[src/rtl/s1423_pkg.sv]
// Shared types and constants for the s1423 n95 capture harness.
// Bit positions of each cone input within the scan vector.
package s1423_pkg;

    localparam int VEC_W_DEF = 31;

    typedef enum logic [2:0] {
        S_IDLE    = 3'd0,
        S_SHIFT   = 3'd1,
        S_SETTLE  = 3'd2,
        S_CAPTURE = 3'd3,
        S_DONE    = 3'd4
    } state_t;

    localparam int IDX_G1  = 0;
    localparam int IDX_G2  = 1;
    localparam int IDX_G3  = 2;
    localparam int IDX_G4  = 3;
    localparam int IDX_G8  = 4;
    localparam int IDX_G32 = 5;
    localparam int IDX_G14 = 6;
    localparam int IDX_G31 = 7;
    localparam int IDX_G30 = 8;
    localparam int IDX_G29 = 9;
    localparam int IDX_G92 = 10;
    localparam int IDX_G28 = 11;
    localparam int IDX_G27 = 12;
    localparam int IDX_G24 = 13;
    localparam int IDX_G25 = 14;
    localparam int IDX_G26 = 15;
    localparam int IDX_G46 = 16;
    localparam int IDX_G90 = 17;
    localparam int IDX_G45 = 18;
    localparam int IDX_G84 = 19;
    localparam int IDX_G78 = 20;
    localparam int IDX_G85 = 21;
    localparam int IDX_G44 = 22;
    localparam int IDX_G64 = 23;
    localparam int IDX_G77 = 24;
    localparam int IDX_G76 = 25;
    localparam int IDX_G43 = 26;
    localparam int IDX_G42 = 27;
    localparam int IDX_G0  = 28;
    localparam int IDX_G75 = 29;
    localparam int IDX_G74 = 30;

endpackage

[src/rtl/s1423_scan_reg.sv]
// Serial-in, parallel-out shift register feeding the cone inputs.
// New bits enter at the MSB so the first bit shifted ends up in bit 0.
module s1423_scan_reg #(
    parameter int W = 31
) (
    input  logic         CK,
    input  logic         RST,
    input  logic         shift_en,
    input  logic         sin,
    output logic [W-1:0] q
);

    always_ff @(posedge CK or posedge RST) begin
        if (RST) begin
            q <= '0;
        end else if (shift_en) begin
            q <= {sin, q[W-1:1]};
        end
    end

endmodule

[src/rtl/s1423_n95_capture.sv]
// Load/settle/capture harness around the s1423 n95 cone with a
// saturating mismatch counter against a latched golden value.
//
// state     | meaning
// ----------+-------------------------------------------------
// S_IDLE    | waiting for start; cone_vec held
// S_SHIFT   | shifting VEC_W bits from scan_in into cone_vec
// S_SETTLE  | cone_vec frozen for SETTLE_CYCLES cycles
// S_CAPTURE | register n95, compare, update mismatch count
// S_DONE    | one-cycle done pulse, then back to idle
module s1423_n95_capture
    import s1423_pkg::*;
#(
    parameter int VEC_W         = VEC_W_DEF,
    parameter int SETTLE_CYCLES = 1,
    parameter int CNT_W         = 8
) (
    input  logic             CK,
    input  logic             RST,
    input  logic             start,
    input  logic             expected,
    input  logic             scan_in,
    input  logic             n95,
    output logic [VEC_W-1:0] cone_vec,
    output logic             scan_out,
    output logic             busy,
    output logic             done,
    output logic             capture_q,
    output logic             mismatch,
    output logic [CNT_W-1:0] mismatch_cnt
);

    localparam int BCNT_W = $clog2(VEC_W);
    localparam logic [BCNT_W-1:0] BIT_LAST    = BCNT_W'(VEC_W - 1);
    localparam logic [3:0]        SETTLE_LOAD = 4'(SETTLE_CYCLES - 1);

    state_t            state;
    state_t            state_nxt;
    logic              shift_en;
    logic [BCNT_W-1:0] bit_cnt;
    logic [3:0]        settle_cnt;
    logic              exp_q;

    s1423_scan_reg #(.W(VEC_W)) u_scan (
        .CK       (CK),
        .RST      (RST),
        .shift_en (shift_en),
        .sin      (scan_in),
        .q        (cone_vec)
    );

    assign scan_out = cone_vec[0];
    assign busy     = (state != S_IDLE);

    always_comb begin
        state_nxt = state;
        shift_en  = 1'b0;
        case (state)
            S_IDLE: begin
                if (start) state_nxt = S_SHIFT;
            end
            S_SHIFT: begin
                shift_en = 1'b1;
                if (bit_cnt == BIT_LAST) state_nxt = S_SETTLE;
            end
            S_SETTLE: begin
                if (settle_cnt == 4'd0) state_nxt = S_CAPTURE;
            end
            S_CAPTURE: state_nxt = S_DONE;
            S_DONE:    state_nxt = S_IDLE;
            default:   state_nxt = S_IDLE;
        endcase
    end

    always_ff @(posedge CK or posedge RST) begin
        if (RST) begin
            state        <= S_IDLE;
            done         <= 1'b0;
            bit_cnt      <= '0;
            settle_cnt   <= '0;
            exp_q        <= 1'b0;
            capture_q    <= 1'b0;
            mismatch     <= 1'b0;
            mismatch_cnt <= '0;
        end else begin
            state <= state_nxt;
            done  <= (state_nxt == S_DONE);
            case (state)
                S_IDLE: begin
                    if (start) begin
                        exp_q   <= expected;
                        bit_cnt <= '0;
                    end
                end
                S_SHIFT: begin
                    bit_cnt <= bit_cnt + 1'b1;
                    if (state_nxt == S_SETTLE) settle_cnt <= SETTLE_LOAD;
                end
                S_SETTLE: begin
                    if (settle_cnt != 4'd0) settle_cnt <= settle_cnt - 1'b1;
                end
                S_CAPTURE: begin
                    capture_q <= n95;
                    mismatch  <= (n95 != exp_q);
                    // saturate at all-ones rather than wrapping
                    if ((n95 != exp_q) && (mismatch_cnt != {CNT_W{1'b1}}))
                        mismatch_cnt <= mismatch_cnt + 1'b1;
                end
                default: ;
            endcase
        end
    end

endmodule

[config.mk]
export PLATFORM = asap7
export DESIGN_NAME = s1423_n95_capture
export DESIGN_NICKNAME = d
export VERILOG_FILES = /design/src/rtl/s1423_pkg.sv /design/src/rtl/s1423_scan_reg.sv /design/src/rtl/s1423_n95_capture.sv
export SDC_FILE = /design/constraint.sdc
export NUM_CORES = 1
export LEC_CHECK = 0
export BUFFER_PORTS_ARGS = -buffer_cell BUFx2_ASAP7_75t_R
export CAP_MARGIN = 40
export CORE_MARGIN = 1
export CORE_UTILIZATION = 56
export CORNER = WC
export CTS_CLUSTER_SIZE = 8
export DETAILED_ROUTE_END_ITERATION = 12
export PLACE_DENSITY = 0.88
export SLEW_MARGIN = 15
export SYNTH_ARGS = -nofsm -noshare
export SYNTH_HDL_FRONTEND = slang
export SYNTH_HIERARCHICAL = 1
export SYNTH_MINIMUM_KEEP_SIZE = 0
export SYNTH_SLANG_ARGS = --single-unit
export TNS_END_PERCENT = 10
[constraint.sdc]
# times in ps, capacitances in fF
create_clock -name CK -period 475 [get_ports CK]
set_clock_uncertainty 15 [all_clocks]
set_input_delay 95 -clock CK [delete_from_list [all_inputs] [get_ports CK]]
set_output_delay 95 -clock CK [all_outputs]
set_load 1 [all_outputs]
==> results.yml, run 1 <==
detailed_routing:
  dr_total_vias: 2455
  drt-vias-per-instance: 5.90
  antenna_left: 0
  drcViolationCount: 0
  wl_um: 574
  first_iter_violations: 53
  avgRoutedWirePerCell_um: 1.38
  first_pass_iters: 2
grt:
  grt_max_degree: 43
  first_global_vias: 2280
  grt_use_m4: 0.0308
  track_usage: 0.0723
  grt.m2_usage: 0.162
  grt_use_m3: 0.140
  overflow: 0
  busiest_layer: "M2"
  grt_pass1_wl_um: 971
logic_synthesis:
  synth_ff_type: "DFFASRHQNx1"
  synth_common_cells: "54 x DFFASRHQNx1, 53 x INVx1, 38 x NAND2x1, 38 x OA21x2"
  synth-seq-cells: 54
  synth_top_area_frac: 0.539
  ys_seq_area_frac: 0.539
  synth_area_leader_cell: "DFFASRHQNx1"
  ys.warnings.count: 33
  postSynthCellCount: 252
  synth_cell_type_count: 26
  async_flop_share: 1.00
  netlist_top_cells_area: "DFFASRHQNx1 54%, OA21x2 10%, NAND2x1 8.8%"
  synth_area_um2: 38.0
  synth.most_common_cell: "DFFASRHQNx1"
  syn-mean-instance-area_um2: 0.151
min_path:
  worstHoldPathType: "in2reg"
  min_from: "expected"
  hold_path_end: "exp_q"
  min_path_cells: 2
power_and_ir_drop:
  ir_drop_mv: 2.47
  powerDensity_nw_per_um2: 9260
  p_leak_uw: 0.404
die:
  start_util: 0.571
  die-area_um2: 105
  die_w_um: 10.2
  coreArea_um2: 66.5
  die_h_um: 10.2
  rows: 30
  io_pins: 50
sta:
  hold_viol_final: 0
  fin_ws_ps: 17.6
  setup_viol: 0
  max_slew.worst_pin.slew_ps: 208
  timing.setup.tns_ps: 0
  fin_crit_ps: 457
  maxSlewViolCount: 0
  fmax_mhz: 2190
  period_share: 0.963
  rsz0062_at_grt: "false"
  max_slew_margin: 0.351
placement:
  place_hpwl_um: 435
  port_buffers: 49
  dpl_cell_area_um2: 44.4
  place.gp.congestion: 0.532
  dpl.cell_count: 407
  post-place-ws_ps: 47.5
clock_network:
  clk_latency_ps: 87
  cts_buffer_depth: 2
  cts_tree: "built"
  root_buffer: "BUFx2"
  clock_sinks: 54
  htreeDepth: 2
  cts_resized: 0
  ctsHoldBuffers: 0
  cts_buffers: 5
  postCtsSetupBuffers: 1
  clk_pin_slew_ps: 72
worst_setup_path:
  crit_start: "state[1]"
  critical_path.startpoint_type: "flip-flop"
  critPathKind: "reg2out"
  reg2reg_slack_ps: 43
  cp_max_fo: 8
  r2r_cells: 4
  r2r-start: "mismatch_cnt[4]"
  crit_path_end_kind: "output pin"
  cp_data_required_time_ps: 365
  arrival_ps: 347
  r2r_end: "mismatch_cnt[7]"
cells_and_area:
  diodes: 0
  fin_cells: 416
  area_delta_synth_final_pct: 18.6
  fin_nets: 361
  drive_gt1_frac: 0.329
  design_area_um2: 45.0
job:
  cap_viol_max_count: 0
run_status:
  status: "finished, final reports clean"
-- report_power, final --
part / internal (uW) / switching, uW
Clock: 12.4 / 31.0
Combinational: 97.8 / 88.4
Sequential: 157 / 30.4
-- layout make-up --
type                            count  area, um^2
Inverter                           54        2.42
Timing Repair Buffer               55        4.10
Clock inverter                      1      0.0729
Sequential cell                    54        20.5
Fill cell                         352        21.4
Multi-Input combinational cell    131        13.4
Clock buffer                        7       0.510
Tap cell                           60        1.75
Tie cell                           54        2.36
-- cells by family after synthesis --
logic type / after synthesis / share of synthesized area
and+or+nand+nor: 68 / 0.163
AOI/OAI and AO/OA: 56 / 0.159
xor gates and xnor gates: 7 / 0.0296
other: 2 / 0.00230
DFF: 54 / 0.539
buffers and inverters: 65 / 0.107
-- sequential cells by signal, summed over array words and instances (netlist names) --
name	cells
state	2
u_scan/q	31
exp_q	1
mismatch_cnt	8
capture_q	1
done	1
bit_cnt	5
settle_cnt	4
mismatch	1
-- critical path, stage by stage (launching register included) --
cell and delay, ps:
DFFASRHQNx1 102, BUFx2 51, AND3x1 57, INVx1 17
BUFx2 31
-- worst max-delay path by stage --
| stage | end |
|---|---|
| global route | busy |
| finish | busy |
| global placement | mismatch_cnt[3] |
| floorplan | u_scan/q[10] |
| CTS | busy |
| detailed placement | mismatch_cnt[3] |
-- cell usage in the layout (no fill, tap or decap) --
cell type / n
XOR2x2: 3
INVx1: 51
OAI21x1: 7
INVx2: 2
AND3x1: 3
AOI22x1: 1
OA211x2: 2
BUFx6f: 1
AOI21x1: 1
BUFx2: 60
NOR2x1: 7
OR4x1: 4
BUFx3: 1
AND4x1: 1
AND2x2: 3
INVx3: 2
XNOR2x2: 4
TIEHIx1: 54
OAI22x1: 3
AO221x1: 1
OR5x1: 6
NAND2x1: 38
DFFASRHQNx1: 54
OA21x2: 38
OR2x2: 1
AO21x1: 3
OR3x1: 5
-- stage by stage --
stage,util,hold WS (ps),power (uW)
final,0.677,11.7,417
after CTS,0.677,10.7,420
after detailed placement,0.668,69.4,378
after floorplan,-,64.9,346
after global placement,0.668,71.3,375
after global routing,0.677,6.01,435
-- layer usage --
metal  wire length (um)  up-vias
M1                    -      940
M7                    0        -
M4                   64       30
M2                  205     1336
M3                  283      149
M5                   20        0
M6                    0        0
Note: power is estimated with default switching activity, not from simulation.
==> run 2: changes to the inputs <==
==> constraint.sdc (replaced) <==
# times in ps, capacitances in fF
create_clock -name CK -period 433 [get_ports CK]
set_clock_uncertainty 15 [all_clocks]
set_input_delay 86.6 -clock CK [delete_from_list [all_inputs] [get_ports CK]]
set_output_delay 86.6 -clock CK [all_outputs]
set_load 1 [all_outputs]
==> run 2 against run 1 <==
  * The run now ends with negative setup slack unresolved
  * Sequential share of layout area shrank 1.1 points
  * Register-to-register slack lost 26 ps
  * Global-route usage grew 0.23 points
  * Setup slack lost 18 ps
  * Critical path type unchanged
  * Largest cell class unchanged
==> results.yml, run 2 (synthesized netlist as in run 1, its figures left out) <==
run_status:
  status: "finished with violations"
  violations: "negative setup slack"
cells_and_area:
  design_area_um2: 46.1
  final_common_cell: "BUFx2"
  drive_gt1_frac: 0.352
  layout_common_cells: "65 x BUFx2, 54 x DFFASRHQNx1, 54 x TIEHIx1, 50 x INVx1"
  top_regs: "u_scan/q x31, mismatch_cnt x8, bit_cnt x5"
  regMostFlops: "u_scan/q"
  fin_nets: 372
  diodes: 0
  fin_util: 0.694
  area_delta_synth_final_pct: 21.4
  largest_reg_flops: 31
sta:
  maxSlewViolCount: 0
  max_slew.worst_pin.slew_ps: 204
  fmax_mhz: 2310
  rsz0062_at_grt: "true"
  setup_viol: 1
  max_slew_margin: 0.362
  fin_ws_ps: -0.626
  whs_ps: 15.2
  fin_crit_ps: 434
  period_share: 1.00
  hold_viol_final: 0
worst_setup_path:
  critical-path-top-delay-family: "flip-flops"
  cp_max_fo: 6
  cp_data_required_time_ps: 331
  slowest_delay_ps: 112
  arrival_ps: 332
  crit_path_end_kind: "output pin"
  critical_path.startpoint_type: "flip-flop"
  crit_path_cell_trace: "BUFx2, AND3x4, INVx2, BUFx3"
  critPathKind: "reg2out"
  path_buf_inv: 3
  cp_slowest_cell: "DFFASRHQNx1"
detailed_routing:
  drcViolationCount: 0
  first_pass_iters: 3
  dr_total_vias: 2484
  drt-vias-per-instance: 5.83
  antenna_left: 0
  first_iter_violations: 66
  wl_um: 608
  avgRoutedWirePerCell_um: 1.43
die:
  io_pins: 50
  start_util: 0.571
  die_w_um: 10.2
  rows: 30
  die-area_um2: 105
  die_h_um: 10.2
  coreArea_um2: 66.5
power_and_ir_drop:
  p_sw_uw: 167
  seqPwrFrac: 0.434
  p_int_uw: 301
  p_leak_uw: 0.429
  swShare: 0.357
  powerDensity_nw_per_um2: 10200
  clock_power_share: 0.107
  combPwrFrac: 0.459
  ir_drop_mv: 3.35
job:
  cap_viol_max_count: 0
clock_network:
  root_buffer: "BUFx2"
  clk_pin_slew_ps: 69
  clk_latency_ps: 85
  cts_tree: "built"
  cts_buffers: 5
  htreeDepth: 2
  cts_buffer_depth: 2
  clock_sinks: 54
grt:
  overflow: 0
  grt_pass1_wl_mm: 1.00
  track_usage: 0.0745
  grt_max_degree: 34
  first_global_vias: 2355
placement:
  place.gp.congestion: 0.524
  dpl_cell_area_um2: 44.8
  post-place-ws_ps: 14.7
  place_hpwl_um: 456
  port_buffers: 49
min_path:
  worstHoldPathType: "in2async"
[run 2: cell types whose count changed in the layout (fill, tap and decap cells not counted)]
cell | previous run | this run
BUFx2 | 60 | 65
BUFx3 | 1 | 4
AND3x1 | 3 | 2
AND3x4 | 0 | 1
BUFx6f | 1 | 2
BUFx8 | 0 | 1
INVx1 | 51 | 50
INVx2 | 2 | 3
[run 2: final timing paths]
path / startpoint / endpoint / slack [ps] / cells after the start
min reg2reg: mismatch / mismatch / 67 / 1
max reg2reg: done / u_scan/q[15] / 17 / 7
max: state[0] / busy / -0.6 / 4
max in group asynchronous: RST / bit_cnt[3] / 264 / 3
min in group CK: scan_in / u_scan/q[30] / 17 / 4
min: RST / settle_cnt[1] / 15 / 2
[run 2: layer usage]
layer	wire [um]	global-route usage	vias up
M7	0	0	-
M6	0	0	0
M5	22	0.0192	0
M4	69	0.0325	28
M3	311	0.155	147
M2	205	0.158	1348
M1	-	-	961
[run 2: power by group through the flow]
stage          clock network [uW]  registers (uW)  logic, uW
6_report                     49.9             203        215
5_1_grt                      53.3             206        228
4_1_cts                      50.4             203        216
3_5_place_dp                    0             207        212
3_3_place_gp                    0             206        209
2_1_floorplan                   0             206        173
[run 2: area by class of cell]
cell class	instances	area (um^2)
Inverter	54	2.43
Clock buffer	6	0.539
Timing Repair Buffer	66	5.02
Fill cell	328	20.4
Tie cell	54	2.36
Multi-Input combinational cell	131	13.5
Sequential cell	54	20.5
Tap cell	60	1.75
Clock inverter	1	0.0729
[run 2: stage by stage]
stage	power, uW	TNS, ps	instances
after floorplan	379	0	304
after global placement	415	0	412
after detailed placement	419	0	412
after CTS	469	0	423
after global routing	488	-11.7	426
final	468	-0.626	426
[run 2: timing repair]
item                                   CTS  global route
gates resized for setup                  4             1
setup endpoints to repair                1             1
setup buffers                            4             2
endpoints found under the hold margin    0             1
hold buffers                             0             1
==> run 3: changes to the inputs <==
--- a/config.mk
+++ b/config.mk
@@ -8,11 +8,12 @@
 export BUFFER_PORTS_ARGS = -buffer_cell BUFx2_ASAP7_75t_R
 export CAP_MARGIN = 40
 export CORE_MARGIN = 1
-export CORE_UTILIZATION = 56
+export CORE_UTILIZATION = 58
 export CORNER = WC
+export CTS_BUF_LIST = BUFx2_ASAP7_75t_R BUFx4_ASAP7_75t_R BUFx8_ASAP7_75t_R
 export CTS_CLUSTER_SIZE = 8
 export DETAILED_ROUTE_END_ITERATION = 12
-export PLACE_DENSITY = 0.88
+export PLACE_DENSITY = 0.9
 export SLEW_MARGIN = 15
 export SYNTH_ARGS = -nofsm -noshare
 export SYNTH_HDL_FRONTEND = slang
==> run 3 against run 2 <==
  * Highest routed layer unchanged
  * Count of clock-buffer cells in the layout fell by 1
  * Flip-flop and latch count did not move
  * Routed wire length rose by 3.8%
  * Largest cell class unchanged
  * Worst hold slack got worse by 5.7 ps
  * Fmax rose by 2.6%
  * Die area fell by 2.8%
  * Combinational power rose by 5%
  * The flow now finishes without violations
==> results.yml, run 3 (synthesized netlist as in run 1, its figures left out) <==
cells_and_area:
  design_area_um2: 46.6
  regMostFlops: "u_scan/q"
  fin_nets: 378
  fin_cells: 430
  top_regs: "u_scan/q x31, mismatch_cnt x8, bit_cnt x5"
  diodes: 0
  largest_reg_flops: 31
  area_delta_synth_final_pct: 22.6
  layout_common_cells: "67 x BUFx2, 54 x DFFASRHQNx1, 54 x TIEHIx1, 51 x INVx1"
  final_common_cell: "BUFx2"
  drive_gt1_frac: 0.360
detailed_routing:
  wl_m4_um: 74
  avgRoutedWirePerCell_um: 1.47
  first_iter_violations: 79
  wl_m3_um: 325
  antenna_left: 0
  drt-m2-wl_um: 206
  drcViolationCount: 0
  wl_um: 631
  drt-vias-per-instance: 5.87
  dr_total_vias: 2526
  first_pass_iters: 3
sta:
  timing.setup.tns_ps: 0
  hold_viol_final: 0
  period_share: 0.976
  setup_viol: 0
  whs_ps: 9.53
  maxSlewViolCount: 0
  fin_crit_ps: 423
  fmax_mhz: 2370
  fin_ws_ps: 10.3
  max_slew_margin: 0.361
  max_slew.worst_pin.slew_ps: 205
grt:
  overflow: 0
  track_usage: 0.0793
  grt_pass1_wl_mm: 1.05
  first_global_vias: 2431
  grt_max_degree: 32
worst_setup_path:
  reg2reg_slack_ps: 10
  r2r_cells: 6
  crit_path_end_kind: "output pin"
  r2r_end: "bit_cnt[3]"
  arrival_ps: 321
  critical_path.startpoint_type: "flip-flop"
  r2r-start: "state[0]"
  cp_max_fo: 3
  cp_data_required_time_ps: 331
  critPathKind: "reg2out"
min_path:
  worstHoldPathType: "in2async"
power_and_ir_drop:
  combPwrFrac: 0.473
  powerDensity_nw_per_um2: 10200
  p_sw_uw: 172
  seqPwrFrac: 0.428
  swShare: 0.362
  clock_power_share: 0.099
  p_leak_uw: 0.442
  p_int_uw: 303
  ir_drop_mv: 3.11
placement:
  dpl.cell_count: 414
  place_hpwl_um: 482
  dpl_cell_area_um2: 45.2
  port_buffers: 49
  place.gp.congestion: 0.514
  post-place-ws_ps: 25.7
die:
  io_pins: 50
  rows: 29
  start_util: 0.603
  die_w_um: 10.1
  die_h_um: 10.1
  die-area_um2: 102
  coreArea_um2: 63.0
job:
  cap_viol_max_count: 0
clock_network:
  clk_latency_ps: 87
  htreeDepth: 2
  clk_pin_slew_ps: 75
  cts_buffers: 5
  cts_buffer_depth: 2
  root_buffer: "BUFx2"
  clock_sinks: 54
  cts_tree: "built"
run_status:
  status: "finished, final reports clean"
-- run 3: cell type report --
cell class                 instances  area [um^2]
clock buffer                       5        0.365
clock inverter                     2        0.175
fill                             305         16.4
inverter                          54         2.42
multi-input combinational        131         13.5
sequential                        54         20.5
tap                               58         1.69
tie                               54         2.36
timing repair buffer              72         5.63
-- run 3: routing by layer --
metal | vias to the layer above | share of wire | track usage
M5 | 0 | 0.040 | 0.0262
M3 | 157 | 0.52 | 0.167
M1 | 973 | - | -
M6 | 0 | 0 | 0
M4 | 30 | 0.12 | 0.0296
M7 | - | 0 | 0
M2 | 1366 | 0.33 | 0.165
-- run 3: critical path, cell delays in order (launching register included) --
cell and delay [ps]:
DFFASRHQNx1 114, BUFx3 41, AND3x4 41, INVx1 14, BUFx3 25
-- run 3: what timing repair did --
| action | in CTS | in global routing |
|---|---|---|
| hold endpoints to repair | 0 | 1 |
| setup buffers | 2 | 6 |
| pin swaps | 0 | 1 |
| gates resized for setup | 2 | 3 |
| hold buffers | 0 | 1 |
| setup endpoints to repair | 1 | 1 |
-- run 3: worst max-delay path by stage --
stage	start	endpoint	cells past startpoint	slack, ps
finish	state[1]	busy	4	10
global route	state[0]	busy	4	-2
CTS	state[0]	busy	4	0.8
detailed placement	mismatch_cnt[2]	mismatch_cnt[7]	4	26
global placement	n95	mismatch_cnt[3]	5	31
floorplan	done	u_scan/q[10]	8	13
-- run 3: per-stage QoR --
step                power, uW   util
finish                    476  0.739
global route              495  0.739
CTS                       473  0.729
detailed placement        426  0.718
global placement          421  0.718
floorplan                 379      -
-- run 3: power by group through the flow --
stage	clock network [uW]	registers (uW)	logic, uW
after floorplan	0	206	173
after global placement	0	206	215
after detailed placement	0	207	219
after CTS	47.9	204	222
after global routing	50.6	206	238
final	47.2	204	225
